### config.mk
export PLATFORM = ihp-sg13g2
export DESIGN_NAME = axicb_qos_arbiter
export DESIGN_NICKNAME = d
export VERILOG_FILES = /design/src/rtl/axicb_arb_pkg.sv /design/src/rtl/axicb_rr_pick.sv /design/src/rtl/axicb_qos_arbiter.sv
export SDC_FILE = /design/constraint.sdc
export NUM_CORES = 1
export LEC_CHECK = 0
export BUFFER_PORTS_ARGS = -buffer_cell sg13g2_buf_2
export CAP_MARGIN = 40
export CORE_MARGIN = 30
export CORE_UTILIZATION = 61
export CTS_CLUSTER_SIZE = 7
export DETAILED_ROUTE_END_ITERATION = 16
export PLACE_DENSITY = 0.82
export SLEW_MARGIN = 15
export SYNTH_ARGS = -nofsm -noshare
export SYNTH_HDL_FRONTEND = slang
export SYNTH_SLANG_ARGS = --single-unit
export TNS_END_PERCENT = 1
### constraint.sdc
create_clock -name aclk -period 2.1 [get_ports aclk]
set_clock_uncertainty 0.1 [all_clocks]
set_input_delay 0.21 -clock aclk [delete_from_list [all_inputs] [get_ports aclk]]
set_output_delay 0.21 -clock aclk [all_outputs]
set_load 0.05 [all_outputs]
### src/rtl/axicb_arb_pkg.sv
// rtl/axicb_arb_pkg.sv - shared types and width helper for the QoS crossbar arbiter
package axicb_arb_pkg;

    typedef enum logic {
        ARB_IDLE = 1'b0,
        ARB_BUSY = 1'b1
    } arb_state_t;

    // Ceiling log2 that never returns less than 1, so single-value fields still get a bit
    function automatic int clog2_min1(input int n);
        int r;
        r = 0;
        for (int i = 0; i < 32; i++) begin
            if ((1 << r) < n) begin
                r = r + 1;
            end
        end
        return (r < 1) ? 1 : r;
    endfunction

endpackage

### src/rtl/axicb_rr_pick.sv
// rtl/axicb_rr_pick.sv - rotating-priority picker: first request at or after start, wrapping
module axicb_rr_pick #(
    parameter int REQ_NB = 4,
    parameter int IDX_W  = 2
) (
    input  logic [REQ_NB-1:0] req,
    input  logic [IDX_W-1:0]  start,
    output logic [REQ_NB-1:0] onehot,
    output logic [IDX_W-1:0]  idx,
    output logic              found
);

    int               cand_i;
    logic [IDX_W-1:0] cand;

    always_comb begin
        onehot = '0;
        idx    = '0;
        found  = 1'b0;
        cand_i = 0;
        cand   = '0;
        for (int k = 0; k < REQ_NB; k++) begin
            cand_i = (int'(start) + k) % REQ_NB;
            cand   = IDX_W'(cand_i);
            if (!found && req[cand]) begin
                found        = 1'b1;
                idx          = cand;
                onehot[cand] = 1'b1;
            end
        end
    end

endmodule

### src/rtl/axicb_qos_arbiter.sv
// rtl/axicb_qos_arbiter.sv - QoS arbiter with per-level round robin, grant lock and starvation aging
module axicb_qos_arbiter
    import axicb_arb_pkg::*;
#(
    parameter int REQ_NB  = 4,
    parameter int PRIO_NB = 4,
    parameter int PRIO_W  = clog2_min1(PRIO_NB),
    parameter int AGE_W   = 4,
    parameter int AGE_MAX = 8,
    localparam int ID_W   = clog2_min1(REQ_NB)
) (
    input  logic                     aclk,
    input  logic                     areset,
    input  logic                     en,
    input  logic [REQ_NB-1:0]        req,
    input  logic [REQ_NB*PRIO_W-1:0] req_prio,
    input  logic                     done,
    output logic [REQ_NB-1:0]        grant,
    output logic [ID_W-1:0]          grant_id,
    output logic                     busy
);

    // Level PRIO_NB is the starved level, reachable only through aging
    localparam int               LVL_NB   = PRIO_NB + 1;
    localparam int               LVL_W    = clog2_min1(LVL_NB);
    localparam logic [AGE_W-1:0] AGE_TOP  = AGE_W'(AGE_MAX);
    localparam bit               AGING_ON = (AGE_MAX != 0);

    arb_state_t        state;
    arb_state_t        state_nxt;

    logic [AGE_W-1:0]  age      [REQ_NB];
    logic [ID_W-1:0]   ptr      [LVL_NB];
    logic [LVL_W-1:0]  eff_lvl  [REQ_NB];
    logic [REQ_NB-1:0] lvl_req  [LVL_NB];
    logic [REQ_NB-1:0] lvl_gnt  [LVL_NB];
    logic [ID_W-1:0]   lvl_idx  [LVL_NB];
    logic [LVL_NB-1:0] lvl_found;

    logic              win_found;
    logic [LVL_W-1:0]  win_lvl;
    logic [ID_W-1:0]   win_idx;
    logic [REQ_NB-1:0] win_gnt;
    logic [ID_W-1:0]   win_ptr_nxt;
    logic              arb_fire;
    logic              arb_release;

    always_comb begin
        for (int i = 0; i < REQ_NB; i++) begin
            if (int'(req_prio[i*PRIO_W +: PRIO_W]) >= PRIO_NB) begin
                eff_lvl[i] = LVL_W'(PRIO_NB - 1);
            end else begin
                eff_lvl[i] = LVL_W'(req_prio[i*PRIO_W +: PRIO_W]);
            end
            if (AGING_ON && (age[i] == AGE_TOP)) begin
                eff_lvl[i] = LVL_W'(PRIO_NB);
            end
        end
    end

    always_comb begin
        for (int l = 0; l < LVL_NB; l++) begin
            for (int i = 0; i < REQ_NB; i++) begin
                lvl_req[l][i] = req[i] && (int'(eff_lvl[i]) == l);
            end
        end
    end

    for (genvar l = 0; l < LVL_NB; l++) begin : g_lvl
        axicb_rr_pick #(
            .REQ_NB (REQ_NB),
            .IDX_W  (ID_W)
        ) u_pick (
            .req    (lvl_req[l]),
            .start  (ptr[l]),
            .onehot (lvl_gnt[l]),
            .idx    (lvl_idx[l]),
            .found  (lvl_found[l])
        );
    end

    // Ascending scan: the last level with a request is the highest one
    always_comb begin
        win_found = 1'b0;
        win_lvl   = '0;
        win_idx   = '0;
        win_gnt   = '0;
        for (int l = 0; l < LVL_NB; l++) begin
            if (lvl_found[l]) begin
                win_found = 1'b1;
                win_lvl   = LVL_W'(l);
                win_idx   = lvl_idx[l];
                win_gnt   = lvl_gnt[l];
            end
        end
        win_ptr_nxt = (int'(win_idx) == REQ_NB - 1) ? '0 : win_idx + ID_W'(1);
    end

    always_ff @(posedge aclk or posedge areset) begin
        if (areset) begin
            state <= ARB_IDLE;
        end else begin
            state <= state_nxt;
        end
    end

    always_comb begin
        state_nxt = state;
        case (state)
            ARB_IDLE: if (en && win_found) state_nxt = ARB_BUSY;
            ARB_BUSY: if (done)            state_nxt = ARB_IDLE;
            default:                       state_nxt = ARB_IDLE;
        endcase
    end

    always_comb begin
        busy        = (state == ARB_BUSY);
        arb_fire    = (state == ARB_IDLE) && en && win_found;
        arb_release = (state == ARB_BUSY) && done;
    end

    always_ff @(posedge aclk or posedge areset) begin
        if (areset) begin
            grant    <= '0;
            grant_id <= '0;
        end else if (arb_fire) begin
            grant    <= win_gnt;
            grant_id <= win_idx;
        end else if (arb_release) begin
            grant    <= '0;
        end
    end

    always_ff @(posedge aclk or posedge areset) begin
        if (areset) begin
            for (int l = 0; l < LVL_NB; l++) begin
                ptr[l] <= '0;
            end
        end else if (arb_fire) begin
            for (int l = 0; l < LVL_NB; l++) begin
                if (l == int'(win_lvl)) begin
                    ptr[l] <= win_ptr_nxt;
                end
            end
        end
    end

    // Losers that are still requesting age toward the starved level; idle requesters keep their age
    always_ff @(posedge aclk or posedge areset) begin
        if (areset) begin
            for (int i = 0; i < REQ_NB; i++) begin
                age[i] <= '0;
            end
        end else if (arb_fire) begin
            for (int i = 0; i < REQ_NB; i++) begin
                if (i == int'(win_idx)) begin
                    age[i] <= '0;
                end else if (req[i] && (age[i] != AGE_TOP)) begin
                    age[i] <= age[i] + AGE_W'(1);
                end
            end
        end
    end

endmodule

**Word-level counts from Yosys, hierarchy flattened**

Index checks and enable logic that the tools add are counted.

- Latch bits: 0
- Memory bits (writable): 0
- ROM bits: 0
- Input bits: 16
- Memories kept: 0
- Bits in registers: 33
- Word-level logic and storage cells: 395

- Bitwise logic cells: 16
- Add/subtract/negate cells: 20
- Mux-type cells: 177
- Order comparisons: 40
- Reductions and logical operators: 98
- Shift-type cells: 0
- Divide/modulo/power cells: 0
- Multiply operators: 0
- Equal/unequal tests: 32

Operator list:

| operator | number |
|---|---|
| 2-to-1 mux 4 bit | 35 |
| 2-to-1 mux 1 bit | 68 |
| logical AND 1 bit | 63 |
| < comparator 2 x 3 -> 1 bit (second input constant) | 20 |
| bitwise OR 4 bit | 15 |
| 2-to-1 mux 2 bit | 26 |
| binary-select mux 1 bit (select 2 bit) | 20 |
| demux 1 bit (select 2 bit) | 20 |
| greater-or-equal comparator 2 x 1 -> 1 bit (second input constant) | 20 |
| equality test 3 bit (second input constant) | 12 |
| 2-to-1 mux 3 bit | 7 |
| adder 2 bit (second input constant) | 10 |
| AND reduction 2 bit | 9 |
| adder 4 x 1 -> 4 bit (second input constant) | 4 |
| equality test 4 bit (second input constant) | 4 |
| inequality test 4 bit (second input constant) | 4 |
| logical NOT 1 bit | 15 |
| logical NOT 3 bit | 5 |
| adder 2 x 1 -> 2 bit (second input constant) | 6 |
| equality test 3 x 2 -> 1 bit (second input constant) | 4 |
| nonzero test 2 bit | 5 |
| equality test 3 bit (first input constant) | 3 |
| equality test 2 bit (first input constant) | 2 |
| equality test 2 x 3 -> 1 bit (first input constant) | 1 |
| other kinds (5) | 5 |

**Depth between registers and ports, before layout**

Gate-level depths: netlist of the first run.

- Word-level depth: 24
- Mapped depth: 12
- Gate-level depth less buffers: 9

**Cells and area by module**

A second synthesis of the first run with hierarchy kept.

- Cells, all modules: 399
- Area, all modules: 5138.0 um^2

By module, submodules not included:

| module | seq. area each (um^2) | area an instance (um^2) | cells an instance | times used |
|---|---|---|---|---|
| axicb_qos_arbiter | 1616.6 | 3655.7 | 244 | 1 |
| axicb_rr_pick at g_lvl[1].u_pick ... | 0.0 | 303.0 | 31 | 4 |
| axicb_rr_pick at g_lvl[0].u_pick | 0.0 | 270.3 | 31 | 1 |

**Least setup slack after synthesis of the first run**

No wires, ideal clock.

- Path type: reg-to-reg
- From: reg age[3] (netlist bit)
- To: reg ptr[1] (netlist bit)
- Path buffers: 2
- Cell stages (with the launch flop): 11
- Arrival: 1.414 ns
- Period minus slack after synthesis: 1.637 ns
- Setup time: 0.122 ns
- Setup slack: 0.463 ns
- Path through: dfrbpq_1 nor2b_2 a21oi_2 a221oi_1 and4_1 buf_2 o21ai_1 and3_1 buf_4 xnor2_1 mux2_1

- Cells in the longest elaborated chain, start to end: 23
- Elaborated cells between the ends (all ways): 142
- Those cells by class: add/sub (1); eq/ne (7); mux (96); reduce/logical (38)

Ends and longest elaborated chain:

| what | RTL line | RTL |
|---|---|---|
| start: declaration | axicb_qos_arbiter.sv:32 | `logic [AGE_W-1:0] age [REQ_NB];` |
| start signal: indexed assignment | axicb_qos_arbiter.sv:159 | `age[i] <= age[i] + AGE_W'(1);` |
| equality test 4 bit (*) | axicb_qos_arbiter.sv:55 | `if (AGING_ON && (age[i] == AGE_TOP)) begin` |
| 2-to-1 mux 3 bit (*) | axicb_qos_arbiter.sv:55 |  |
| logical NOT 3 bit | axicb_qos_arbiter.sv:64 | `lvl_req[l][i] = req[i] && (int'(eff_lvl[i]) == l);` |
| logical AND 1 bit | axicb_qos_arbiter.sv:64 |  |
| binary-select mux 1 bit (select 2 bit) | axicb_rr_pick.sv:25 | `if (!found && req[cand]) begin` |
| 2-to-1 mux 1 bit (not written as such) | axicb_rr_pick.sv:25 |  |
| 2-to-1 mux 1 bit | axicb_rr_pick.sv:25 |  |
| logical NOT 1 bit | axicb_rr_pick.sv:25 |  |
| [... 3 more ...] | n/a |  |
| logical AND 1 bit | axicb_rr_pick.sv:25 |  |
| 2-to-1 mux 1 bit | axicb_rr_pick.sv:25 |  |
| logical NOT 1 bit | axicb_rr_pick.sv:25 |  |
| logical AND 1 bit | axicb_rr_pick.sv:25 |  |
| 2-to-1 mux 2 bit or 2-to-1 mux 1 bit (tied branches) | axicb_rr_pick.sv:25 |  |
| 2-to-1 mux 2 bit or 2-to-1 mux 1 bit (tied branches) (5 in series) | axicb_qos_arbiter.sv:89 | `if (lvl_found[l]) begin` |
| adder 2 x 1 -> 2 bit (tied with other cells) | axicb_qos_arbiter.sv:96 | `win_ptr_nxt = (int'(win_idx) == REQ_NB - 1) ? '0 : win_idx + ID_W'(1);` |
| 2-to-1 mux 2 bit or AND reduction 2 bit (tied branches) | n/a |  |
| end signal: indexed assignment | axicb_qos_arbiter.sv:142 | `ptr[l] <= win_ptr_nxt;` |
| end: declaration | axicb_qos_arbiter.sv:33 | `logic [ID_W-1:0] ptr [LVL_NB];` |

Mark *: on every way between the ends. The rest lies on a longest branch, timed or not. The select of a mux whose other input is x is not followed.
A chain may end at the register's enable or synchronous reset.

**Worst setup path after layout of the first run**

- From: reg age[3] (netlist bit)
- To: reg ptr[9] (netlist bit)

The elaborated chain is that of the path after synthesis.

==> qor.tcl, run 1 <==
set qor(run_status) {complete, no violations}
set qor(clock_tree.buffer_depth) 2
set qor(io_pins) 23
set qor(io_buffer_count) 22
set qor(gp_congestion) 0.489
set qor(synth-compound-area-share) 0.234
set qor(clock-sinks) 33
set qor(period_share) 0.941
set qor(number_of_global_route_vias_before_repair) 2465
set qor(die_area_sq_um) 21300
set qor(final-seq-area_sq_um) 1620
set qor(worst_hold_path.num_cells) 2
set qor(p_leak_uw) 0.162
set qor(synth_comb_area_leader) {simple AND/OR/NAND/NOR gates}
set qor(pre_cts_slack_ns) 0.0832
set qor(pin_count_of_the_biggest_net_entering_global_routing) 9
set qor(synth_top_area_frac) 0.359
set qor(yosys_warnings) 1
set qor(slew-limit-headroom) 0.862
set qor(syn_nets) 332
set qor(totalNegativeSetupSlack_ns) 0
set qor(cts-buffers-inserted) 9
set qor(core_area_sq_um) 7110
set qor(worst_ir_drop_vdd_v) 0.00716
set qor(drtPass1Iterations) 4
set qor(fp.dieH_um) 146
set qor(die_w_um) 146
set qor(synth_xor_xnor_area_share) 0.00322
set qor(detail_route.vias_per_cell) 6.87
set qor(hp-class) {input port to flip-flop}
set qor(worst_skew_pair.late_latency_ns) 0.23
set qor(finish.net_count) 380
set qor(grtUsageTotal) 0.0608
set qor(synth.largest_area_cell) {dfrbpq_1}
set qor(finalMaxSlewViolations) 0
set qor(fillers) 354
set qor(drcViolationCount) 0
set qor(cts_hold_repair.buffers) 0
set qor(antennaDiodeCount) 0
set qor(syn_avg_cell_area_sq_um) 14.3
set qor(ys_ff_latch) 33
set qor(dp.final_hpwl_um) 7330
set qor(final_layout_size_suffix_gt1_frac) 0.152
set qor(layout_commonest_cell) {nand2_1}
set qor(final-setup-viol-count) 0
set qor(final_cell_mix) {nand2_1, o21ai_1, dfrbpq_1}
set qor(antenna_found_initial) 0
set qor(muxShareOfSynthArea) 0.0282
set qor(ff2ff_path_depth) 10
set qor(clock-root-buffer) {buf_4}
set qor(setup.reg_to_reg.worst_slack_ns) 0.12
set qor(avgRoutedWirePerCell_um) 25.3
set qor(cp-end-kind) {flip-flop}
set qor(wirelength_um) 9340
set qor(synth.distinct_cells) 33
set qor(floorplan.tapcells) 0
set qor(powerDensity_nw_per_um2) 543
set qor(grt_setup_unrepaired) {no}
set qor(fmax_mhz) 506
set qor(timing_worst_setup_path_type) {flip-flop to flip-flop}
set qor(post_synth_inst_count) 316
set qor(synthToLayoutAreaGrowth_pct) 9.34
set qor(num_vias) 2534
set qor(grt_first_pass_wirelength_um) 15000
set qor(cell_area_after_technology_mapping_sq_um) 4510
set qor(cp-start-kind) {flip-flop}
set qor(critical_path_peak_fanout) 7
set qor(iteration_0_drc_markers) 108
set qor(postLayoutSetupSlackWorst_ns) 0.125
set qor(synth-seq-area-share) 0.359
set qor(synth.top_cells.by_area) {dfrbpq_1, o21ai_1, nand2_1}
set qor(tritoncts) {built}
set qor(clk_pin_slew_worst_paths_ns) 0.05
set qor(final_hold_viol_count) 0
set qor(floorplan.rows) 22
set qor(worstMarginPinSlew_ns) 0.346
set qor(multiInputGateArea_sq_um) 2600
set qor(synth-simple-area-share) 0.306
set qor(initial_core_util) 0.635
set qor(period_needed_ns) 1.98
set qor(cp.arrival_ns) 1.99
set qor(postRouteAntennaNets) 0
set qor(fanout_violations) 0
set qor(global_route.overflow_total) 0
set qor(number_of_levels_in_the_clock_h_tree) 3
set qor(crit_required_ns) 2.12
set qor(max_cap_viol_count) 0
## stage by stage
step                hold slack [ns]  cells  total power [uW]   util  cell area, sq um
global placement              0.171    351              2270  0.664              4720
global route                0.00338    369              2820  0.694              4930
detailed placement            0.178    351              2310  0.664              4720
CTS                         0.00749    367              2650  0.687              4880
finish                       0.0229    369              2680  0.694              4930
floorplan                     0.182    316              2090      -              4510
## repair_timing
item                                    CTS  global route
gates resized for setup                   0             4
setup buffers                             0             2
endpoints found under the setup margin    0             8
endpoints found under the hold margin     0             0
## Yosys cell counts
| library cell | instances |
|---|---|
| a21oi_2 | 2 |
| nor2b_1 | 3 |
| dfrbpq_1 | 33 |
| nand3_1 | 26 |
| nand2b_1 | 3 |
| nand2_2 | 1 |
| and2_1 | 5 |
| a21o_1 | 19 |
| inv_1 | 20 |
| a21oi_1 | 23 |
| and3_1 | 6 |
| nor4_1 | 2 |
| nor2b_2 | 4 |
| mux2_1 | 7 |
| buf_8 | 5 |
| nand2_1 | 35 |
| buf_1 | 1 |
| nand4_1 | 7 |
| o21ai_1 | 34 |
| or2_1 | 3 |
| buf_4 | 3 |
| nor2_1 | 14 |
| buf_2 | 4 |
| nor3_2 | 1 |
| xnor2_1 | 1 |
| nor4_2 | 2 |
| nor3_1 | 4 |
| and4_1 | 4 |
| a22oi_1 | 14 |
| nand3b_1 | 9 |
| a221oi_1 | 8 |
| or3_1 | 9 |
| nor2_2 | 4 |
## registers in the layout, summed over array words and instances (netlist names)
register and cells:
grant 4, grant_id 2, age 16, busy 1, ptr 10
## worst paths after layout
kind,endpoint,startpoint
worst min-delay path,busy$_DFF_PP0_,done
max in group asynchronous,grant[3]$_DFFE_PP0P_,areset
worst max-delay path,ptr[9]$_DFFE_PP0P_,age[3]$_DFFE_PP0P_
worst max register to register,ptr[9]$_DFFE_PP0P_,age[3]$_DFFE_PP0P_
min in group asynchronous,ptr[6]$_DFFE_PP0P_,areset
worst min register to register,grant_id[1]$_DFFE_PP0P_,grant_id[1]$_DFFE_PP0P_
## power breakdown
group	internal (uW)	switching [uW]
logic	373	574
clock network	167	169
registers	1210	180
total	1750	923
## layer usage
layer / wire length, um / up-vias / track usage / share of wire
Metal1: - / 1278 / - / -
Metal2: 4940 / 1154 / 0.160 / 0.53
Metal3: 3830 / 100 / 0.0882 / 0.41
Metal4: 538 / 2 / 0.00210 / 0.058
Metal5: 35 / - / 0.000991 / 0.0037
## worst max-delay path, stage by stage, from the launching register on
cell      delay, ns
dfrbpq_1       0.20
nor2b_2        0.19
a21oi_1        0.16
nor4_2         0.23
nand2_1        0.14
a221oi_1       0.16
o21ai_1        0.12
and3_1         0.18
xnor2_1        0.12
buf_2          0.11
mux2_1         0.14
## logic make-up (layout without fill, tap and decap cells)
kind of cell / Yosys count / after routing
AO/OA/AOI/OAI: 100 / 100
AND/OR/NAND/NOR: 142 / 142
buffers and inverters: 33 / 86
flip-flops: 33 / 33
XOR/XNOR: 1 / 1
multiplexers: 7 / 7
## area by class of cell
type | instances | share of cell area
Inverter | 20 | 0.0221
Clock buffer | 9 | 0.0265
Sequential cell | 33 | 0.328
Timing Repair Buffer | 50 | 0.0883
Multi-Input combinational cell | 250 | 0.527
Clock inverter | 7 | 0.00773
Power figures use the tool's default switching activity.
==> run 2: changes to the inputs <==
--- a/config.mk
+++ b/config.mk
@@ -8,10 +8,10 @@
 export BUFFER_PORTS_ARGS = -buffer_cell sg13g2_buf_2
 export CAP_MARGIN = 40
 export CORE_MARGIN = 30
-export CORE_UTILIZATION = 61
+export CORE_UTILIZATION = 50
 export CTS_CLUSTER_SIZE = 7
 export DETAILED_ROUTE_END_ITERATION = 16
-export PLACE_DENSITY = 0.82
+export PLACE_DENSITY = 0.69
 export SLEW_MARGIN = 15
 export SYNTH_ARGS = -nofsm -noshare
 export SYNTH_HDL_FRONTEND = slang
==> run 2 against run 1 <==
Wire length decreased by 0.40%; cell count unchanged; sequential power about the same; combinational power decreased by 4.7%; critical path depth unchanged; non-clock buffer count unchanged; flip-flop and latch count unchanged; register-to-register slack about the same; clock-buffer cell count unchanged; first-iteration DRC count increased by 81%; global-route usage decreased by 0.68 points; design area decreased by 0.66%; critical endpoint is now age[12]$_DFFE_PP0P_; largest cell class unchanged; largest power group unchanged.
==> qor.tcl, run 2 (same netlist as run 1, synthesis figures left out) <==
set qor(final_cell_mix) {nand2_1, o21ai_1, dfrbpq_1}
set qor(detail_route.vias_per_cell) 6.67 ;# -2.9%
set qor(worstMarginPinSlew_ns) 0.398 ;# +0.0517 ns
set qor(reg_top3) {age (16), ptr (10), grant (4)}
set qor(grt_setup_unrepaired) {no}
set qor(clock-sinks) 33 ;# unchanged
set qor(clk_pin_slew_worst_paths_ns) 0.04 ;# about the same
set qor(die_area_sq_um) 24000 ;# +13%
set qor(period_share) 0.947 ;# +0.00667
set qor(worst_ir_drop_vdd_v) 0.00560 ;# -22%
set qor(finish.net_count) 380 ;# unchanged
set qor(num_vias) 2460 ;# -2.9%
set qor(number_of_levels_in_the_clock_h_tree) 3 ;# unchanged
set qor(io_buffer_count) 22 ;# unchanged
set qor(max_cap_viol_count) 0 ;# unchanged
set qor(powerDensity_nw_per_um2) 536 ;# -1.2%
set qor(finish.instance_area_sq_um) 4900 ;# -0.66%
set qor(grtUsagemetal3) 0.0839 ;# -0.00426
set qor(fillers) 530 ;# +50%
set qor(antenna_found_initial) 0 ;# unchanged
set qor(cp.arrival_ns) 2.00 ;# about the same
set qor(registers.top_by_ff_count) {age}
set qor(worst_skew_pair.late_latency_ns) 0.23 ;# about the same
set qor(post-place-cells) 352 ;# +0.28%
set qor(setup.reg_to_reg.worst_slack_ns) 0.11 ;# about the same
set qor(final_layout_size_suffix_gt1_frac) 0.136 ;# -0.0163
set qor(slew-limit-headroom) 0.841 ;# -0.0206
set qor(placed_cell_area_sq_um) 4700 ;# -0.27%
set qor(synthToLayoutAreaGrowth_pct) 8.61
set qor(final_cells) 369 ;# unchanged
set qor(setup.worst_path.end) {age[12]$_DFFE_PP0P_}
set qor(hp-class) {input port to flip-flop}
set qor(global_route.overflow_total) 0 ;# unchanged
set qor(fmax_mhz) 503 ;# -0.70%
set qor(cp-start-kind) {flip-flop}
set qor(antennaDiodeCount) 0 ;# unchanged
set qor(number_of_global_route_vias_before_repair) 2406 ;# -2.4%
set qor(io_pins) 23 ;# unchanged
set qor(drcViolationCount) 0 ;# unchanged
set qor(max_ffs_per_register) 16 ;# unchanged
set qor(gr-max-usage-layer) {Metal2}
set qor(layout_commonest_cell) {nand2_1}
set qor(initial_core_util) 0.505 ;# -0.130
set qor(cts_hold_repair.buffers) 0 ;# unchanged
set qor(fanout_violations) 0 ;# unchanged
set qor(avgRoutedWirePerCell_um) 25.2 ;# -0.40%
set qor(timing_worst_setup_path_type) {flip-flop to flip-flop}
set qor(cp-end-kind) {flip-flop}
set qor(wirelength_um) 9300 ;# -0.40%
set qor(pin_count_of_the_biggest_net_entering_global_routing) 9 ;# unchanged
set qor(grt_first_pass_wirelength_um) 14700 ;# -2.1%
set qor(whs_ns) 0.0247 ;# +0.00175 ns
set qor(grtUsageTotal) 0.0539 ;# -0.00685
set qor(clock_tree.buffer_depth) 2 ;# unchanged
set qor(fp.dieH_um) 155 ;# +6.2%
set qor(floorplan.tapcells) 0 ;# unchanged
set qor(ff2ff_path_depth) 10 ;# unchanged
set qor(run_status) {complete, no violations}
set qor(setup.worst_path.start) {age[3]$_DFFE_PP0P_}
set qor(drtPass1Iterations) 4 ;# unchanged
set qor(postRouteAntennaNets) 0 ;# unchanged
set qor(tritoncts) {built}
set qor(finalMaxSlewViolations) 0 ;# unchanged
set qor(clock-root-buffer) {buf_4}
set qor(die_w_um) 155 ;# +6.2%
set qor(cts-buffers-inserted) 9 ;# unchanged
set qor(iteration_0_drc_markers) 195 ;# +81%
set qor(crit-reg2reg-capture) {age[12]$_DFFE_PP0P_}
set qor(final-setup-viol-count) 0 ;# unchanged
set qor(power.total_uw) 2630 ;# -1.9%
set qor(final_hold_viol_count) 0 ;# unchanged
set qor(dp.final_hpwl_um) 7380 ;# +0.66%
set qor(gp_congestion) 0.502 ;# +2.6%
set qor(gr_metal4_demand_resource) 0 ;# -0.00210
set qor(p_leak_uw) 0.272 ;# +68%
set qor(critical_path_peak_fanout) 7 ;# unchanged
set qor(period_needed_ns) 1.99 ;# +0.0140 ns
set qor(core_area_sq_um) 8940 ;# +26%
set qor(gr-usage-metal2) 0.138 ;# -0.0226
set qor(totalNegativeSetupSlack_ns) 0 ;# unchanged
set qor(crit_required_ns) 2.11 ;# about the same
set qor(floorplan.rows) 25 ;# +14%
set qor(reg2reg_from) {age[3]$_DFFE_PP0P_}
==> run 2: worst min path at each step <==
stage / to / slack (ns) / from / depth (start not counted)
after global routing: busy$_DFF_PP0_ / 0.01 / done / 2
after floorplan: age[3]$_DFFE_PP0P_ / 0.18 / age[3]$_DFFE_PP0P_ / 2
final: busy$_DFF_PP0_ / 0.02 / done / 2
after global placement: grant_id[1]$_DFFE_PP0P_ / 0.17 / grant_id[1]$_DFFE_PP0P_ / 2
after CTS: busy$_DFF_PP0_ / 0.01 / done / 2
after detailed placement: grant_id[1]$_DFFE_PP0P_ / 0.18 / grant_id[1]$_DFFE_PP0P_ / 2
==> run 2: what timing repair did <==
action / in CTS / in global routing
setup buffers: 0 / 1
gates resized for setup: 0 / 2
endpoints found under the setup margin: 0 / 14
==> run 2: layer usage <==
metal / up-vias / share of wire / routed length [um]
Metal5: - / 0.0028 / 26
Metal4: 4 / 0.034 / 315
Metal3: 69 / 0.43 / 4030
Metal2: 1111 / 0.53 / 4940
Metal1: 1276 / - / -
==> run 2: layout make-up <==
type	instances	area, sq um	area share
multi-input cells	250	2590	0.529
flip-flops and latches	33	1620	0.330
repair buffers	50	414	0.0845
clock buffers	9	131	0.0267
inverters	20	109	0.0222
clock inverters	7	38.1	0.00778
==> run 2: metrics by stage <==
| stage | setup slack, ns | utilization |
|---|---|---|
| floorplan | 0.463 | - |
| global placement | 0.130 | 0.526 |
| detailed placement | 0.130 | 0.526 |
| CTS | 0.127 | 0.545 |
| global route | 0.00287 | 0.548 |
| finish | 0.111 | 0.548 |
==> run 2: critical path, cell delays in order (launching register included) <==
cell	delay (ns)
dfrbpq_1	0.20
nor2b_2	0.19
a21oi_2	0.17
a221oi_1	0.23
nand2_2	0.14
a221oi_1	0.15
o21ai_1	0.13
and3_1	0.15
buf_1	0.15
a221oi_1	0.16
or2_1	0.10
==> run 2: power breakdown <==
| group | internal (uW) | switching, uW |
|---|---|---|
| registers | 1210 | 175 |
| clock network | 167 | 168 |
| logic | 343 | 560 |
==> run 3: changes to the inputs <==
--- a/config.mk
+++ b/config.mk
@@ -11,8 +11,7 @@
 export CORE_UTILIZATION = 50
 export CTS_CLUSTER_SIZE = 7
 export DETAILED_ROUTE_END_ITERATION = 16
-export PLACE_DENSITY = 0.69
-export SLEW_MARGIN = 15
+export PLACE_DENSITY = 0.72
 export SYNTH_ARGS = -nofsm -noshare
 export SYNTH_HDL_FRONTEND = slang
 export SYNTH_SLANG_ARGS = --single-unit
==> constraint.sdc (replaced) <==
create_clock -name aclk -period 1.8 [get_ports aclk]
set_clock_uncertainty 0.1 [all_clocks]
set_input_delay 0.18 -clock aclk [delete_from_list [all_inputs] [get_ports aclk]]
set_output_delay 0.18 -clock aclk [all_outputs]
set_load 0.05 [all_outputs]
==> run 3 against run 2 <==
The run now ends with negative setup slack unresolved; combinational power up 52%; first-iteration DRC count is 15% lower; register-to-register slack worse by 0.15 ns; hold slack improved by 0.15 ns; largest cell class unchanged; wire length is 9.6% higher; die area unchanged; clock-buffer cell count did not move; cell count is 15% higher; core utilization increased by 6.2 points.
==> qor.tcl, run 3 (same netlist as run 1, synthesis figures left out) <==
set qor(floorplan.rows) 25 ;# unchanged
set qor(cp-start-kind) {flip-flop}
set qor(drtPass1Iterations) 4 ;# unchanged
set qor(ff2ff_path_depth) 11 ;# +1
set qor(slew-limit-headroom) 0.904 ;# +0.0628
set qor(num_vias) 2672 ;# +8.6%
set qor(max_ffs_per_register) 16 ;# unchanged
set qor(worst_hold_path.num_cells) 4 ;# +2
set qor(critical_path.slowest_cell) {dfrbpq_2}
set qor(grt_setup_unrepaired) {yes}
set qor(whs_ns) 0.177 ;# +0.153 ns
set qor(reg_top3) {age (16), ptr (10), grant (4)}
set qor(totalNegativeSetupSlack_ns) -0.183 ;# -0.183 ns
set qor(fanout_violations) 0 ;# unchanged
set qor(stage_delay_of_the_slowest_cell_on_the_critical_path_ns) 0.20 ;# -0.03 ns
set qor(final_cell_mix) {buf_1, nand2_1, o21ai_1}
set qor(dp.final_hpwl_um) 7630 ;# +3.4%
set qor(period_needed_ns) 1.84 ;# -0.151 ns
set qor(metal3_length_um) 4460 ;# +11%
set qor(period_share) 1.02 ;# +0.0741
set qor(floorplan.tapcells) 0 ;# unchanged
set qor(iteration_0_drc_markers) 165 ;# -15%
set qor(fmax_mhz) 544 ;# +8.2%
set qor(postLayoutSetupSlackWorst_ns) -0.0386 ;# -0.149 ns
set qor(global_route.overflow_total) 0 ;# unchanged
set qor(pin_count_of_the_biggest_net_entering_global_routing) 9 ;# unchanged
set qor(grt_first_pass_wirelength_um) 15300 ;# +3.7%
set qor(io_buffer_count) 22 ;# unchanged
set qor(cp.arrival_ns) 1.86 ;# -0.14 ns
set qor(hold_start) {req[3]}
set qor(hp-class) {input port to flip-flop}
set qor(timing_worst_setup_path_type) {flip-flop to flip-flop}
set qor(antenna_found_initial) 0 ;# unchanged
set qor(initial_core_util) 0.505 ;# unchanged
set qor(detail_route.vias_per_cell) 6.32 ;# -5.2%
set qor(p_leak_uw) 0.242 ;# -11%
set qor(io_pins) 23 ;# unchanged
set qor(pre_cts_slack_ns) -0.0696 ;# -0.200 ns
set qor(number_of_global_route_vias_before_repair) 2565 ;# +6.6%
set qor(powerDensity_nw_per_um2) 613 ;# +14%
set qor(number_of_levels_in_the_clock_h_tree) 3 ;# unchanged
set qor(die_area_sq_um) 24000 ;# unchanged
set qor(final_core_util) 0.610 ;# +0.0623
set qor(clock_tree.buffer_depth) 2 ;# unchanged
set qor(combPwrFrac) 0.409 ;# +0.065
set qor(metal4_length_um) 516 ;# +64%
set qor(timing.critical_path.cells) {nor2b_2, a21oi_2, buf_8, buf_1, a21oi_1, a22oi_1, o21ai_1, and3_2, xnor2_1, buf_2, mux2_1}
set qor(worst_ir_drop_vdd_v) 0.00661 ;# +18%
set qor(p_seq_frac) 0.470 ;# -0.058
set qor(fp.dieH_um) 155 ;# unchanged
set qor(crit_required_ns) 1.82 ;# -0.29 ns
set qor(registers.top_by_ff_count) {age}
set qor(detail_route.wirelength.metal2_um) 5230 ;# +5.8%
set qor(switching_share) 0.346 ;# +0.00249
set qor(worst_min_delay_path_endpoint) {age[0]$_DFFE_PP0P_}
set qor(core_area_sq_um) 8940 ;# unchanged
set qor(clock-root-buffer) {buf_4}
set qor(final-setup-viol-count) 8 ;# +8
set qor(critical_path_peak_fanout) 7 ;# unchanged
set qor(fillers) 505 ;# -4.7%
set qor(postRouteAntennaNets) 0 ;# unchanged
set qor(final_layout_size_suffix_gt1_frac) 0.180 ;# +0.0442
set qor(cp-end-kind) {flip-flop}
set qor(antennaDiodeCount) 0 ;# unchanged
set qor(die_w_um) 155 ;# unchanged
set qor(gp_congestion) 0.543 ;# +8.2%
set qor(tritoncts) {built}
set qor(clk_pin_slew_worst_paths_ns) 0.04 ;# about the same
set qor(power.share.clock) 0.121 ;# -0.007
set qor(crit-reg2reg-capture) {ptr[1]$_DFFE_PP0P_}
set qor(violated_checks) {negative setup slack}
set qor(final_hold_viol_count) 0 ;# unchanged
set qor(finalMaxSlewViolations) 0 ;# unchanged
set qor(reg2reg_from) {age[3]$_DFFE_PP0P_}
set qor(switching_power_uw) 1160 ;# +28%
set qor(wirelength_um) 10200 ;# +9.6%
set qor(worstMarginPinSlew_ns) 0.240 ;# -0.157 ns
set qor(setup.reg_to_reg.worst_slack_ns) -0.04 ;# -0.15 ns
set qor(power.internal_uw) 2190 ;# +27%
set qor(avgRoutedWirePerCell_um) 24.1 ;# -4.4%
set qor(run_status) {finished, violations left}
set qor(max_cap_viol_count) 0 ;# unchanged
set qor(grtUsageTotal) 0.0568 ;# +0.00287
set qor(cts-buffers-inserted) 9 ;# unchanged
set qor(clock-sinks) 33 ;# unchanged
set qor(synthToLayoutAreaGrowth_pct) 21.0
set qor(worst_skew_pair.late_latency_ns) 0.24 ;# about the same
set qor(drcViolationCount) 0 ;# unchanged
set qor(layout_commonest_cell) {buf_1}
set qor(finish.net_count) 434 ;# +14%
-- run 3: final cells by class --
class	count	area (sq um)	share of cell area
inverter	20	109	0.0200
sequential	33	1620	0.297
timing repair buffer	104	916	0.168
clock inverter	7	38.1	0.00699
clock buffer	9	131	0.0240
multi-input combinational	250	2640	0.484
-- run 3: how the worst max path moves through the flow --
| stage | from | endpoint | slack (ns) | cells past startpoint |
|---|---|---|---|---|
| after detailed placement | age[3]$_DFFE_PP0P_ | ptr[1]$_DFFE_PP0P_ | -0.07 | 10 |
| after floorplan | age[3]$_DFFE_PP0P_ | ptr[1]$_DFFE_PP0P_ | 0.16 | 10 |
| after global placement | age[3]$_DFFE_PP0P_ | ptr[1]$_DFFE_PP0P_ | -0.04 | 10 |
| after CTS | age[7]$_DFFE_PP0P_ | ptr[1]$_DFFE_PP0P_ | -0.0001 | 10 |
| after global routing | age[15]$_DFFE_PP0P_ | ptr[1]$_DFFE_PP0P_ | -0.14 | 10 |
| final | age[3]$_DFFE_PP0P_ | ptr[1]$_DFFE_PP0P_ | -0.04 | 11 |
-- run 3: timing repair --
action	CTS	global route
hold endpoints to repair	1	0
gates resized for setup	11	16
endpoints found under the setup margin	22	30
pin swaps	5	15
setup buffers	7	23
hold buffers	1	0
-- run 3: worst max-delay path, delay by kind of cell, from the launching register on --
kind,cells,cell delay (ns)
AOI/OAI and AO/OA,4,0.47
xor gates and xnor gates,1,0.15
buffers and inverters,3,0.33
DFF,1,0.20
muxes,1,0.10
and+or+nand+nor,2,0.39
-- run 3: power by group through the flow --
stage	clock, uW	combinational, uW	sequential [uW]
after floorplan	0	760	1680
after global placement	0	1170	1570
after detailed placement	0	1200	1580
after CTS	416	1240	1570
after global routing	448	1490	1600
final	405	1370	1570
-- run 3: routing by layer --
| metal | vias to the layer above | track usage | share of wire |
|---|---|---|---|
| Metal3 | 82 | 0.0906 | 0.44 |
| Metal5 | - | 0 | 0 |
| Metal4 | 0 | 0.000190 | 0.051 |
| Metal2 | 1203 | 0.142 | 0.51 |
| Metal1 | 1387 | - | - |
-- run 3: through the flow --
step                      area [sq um]  power (uW)  instances
after floorplan                   4510        2440        316
after global placement            4920        2740        376
after detailed placement          4920        2780        376
after CTS                         5200        3230        400
after global routing              5450        3540        423
final                             5450        3350        423
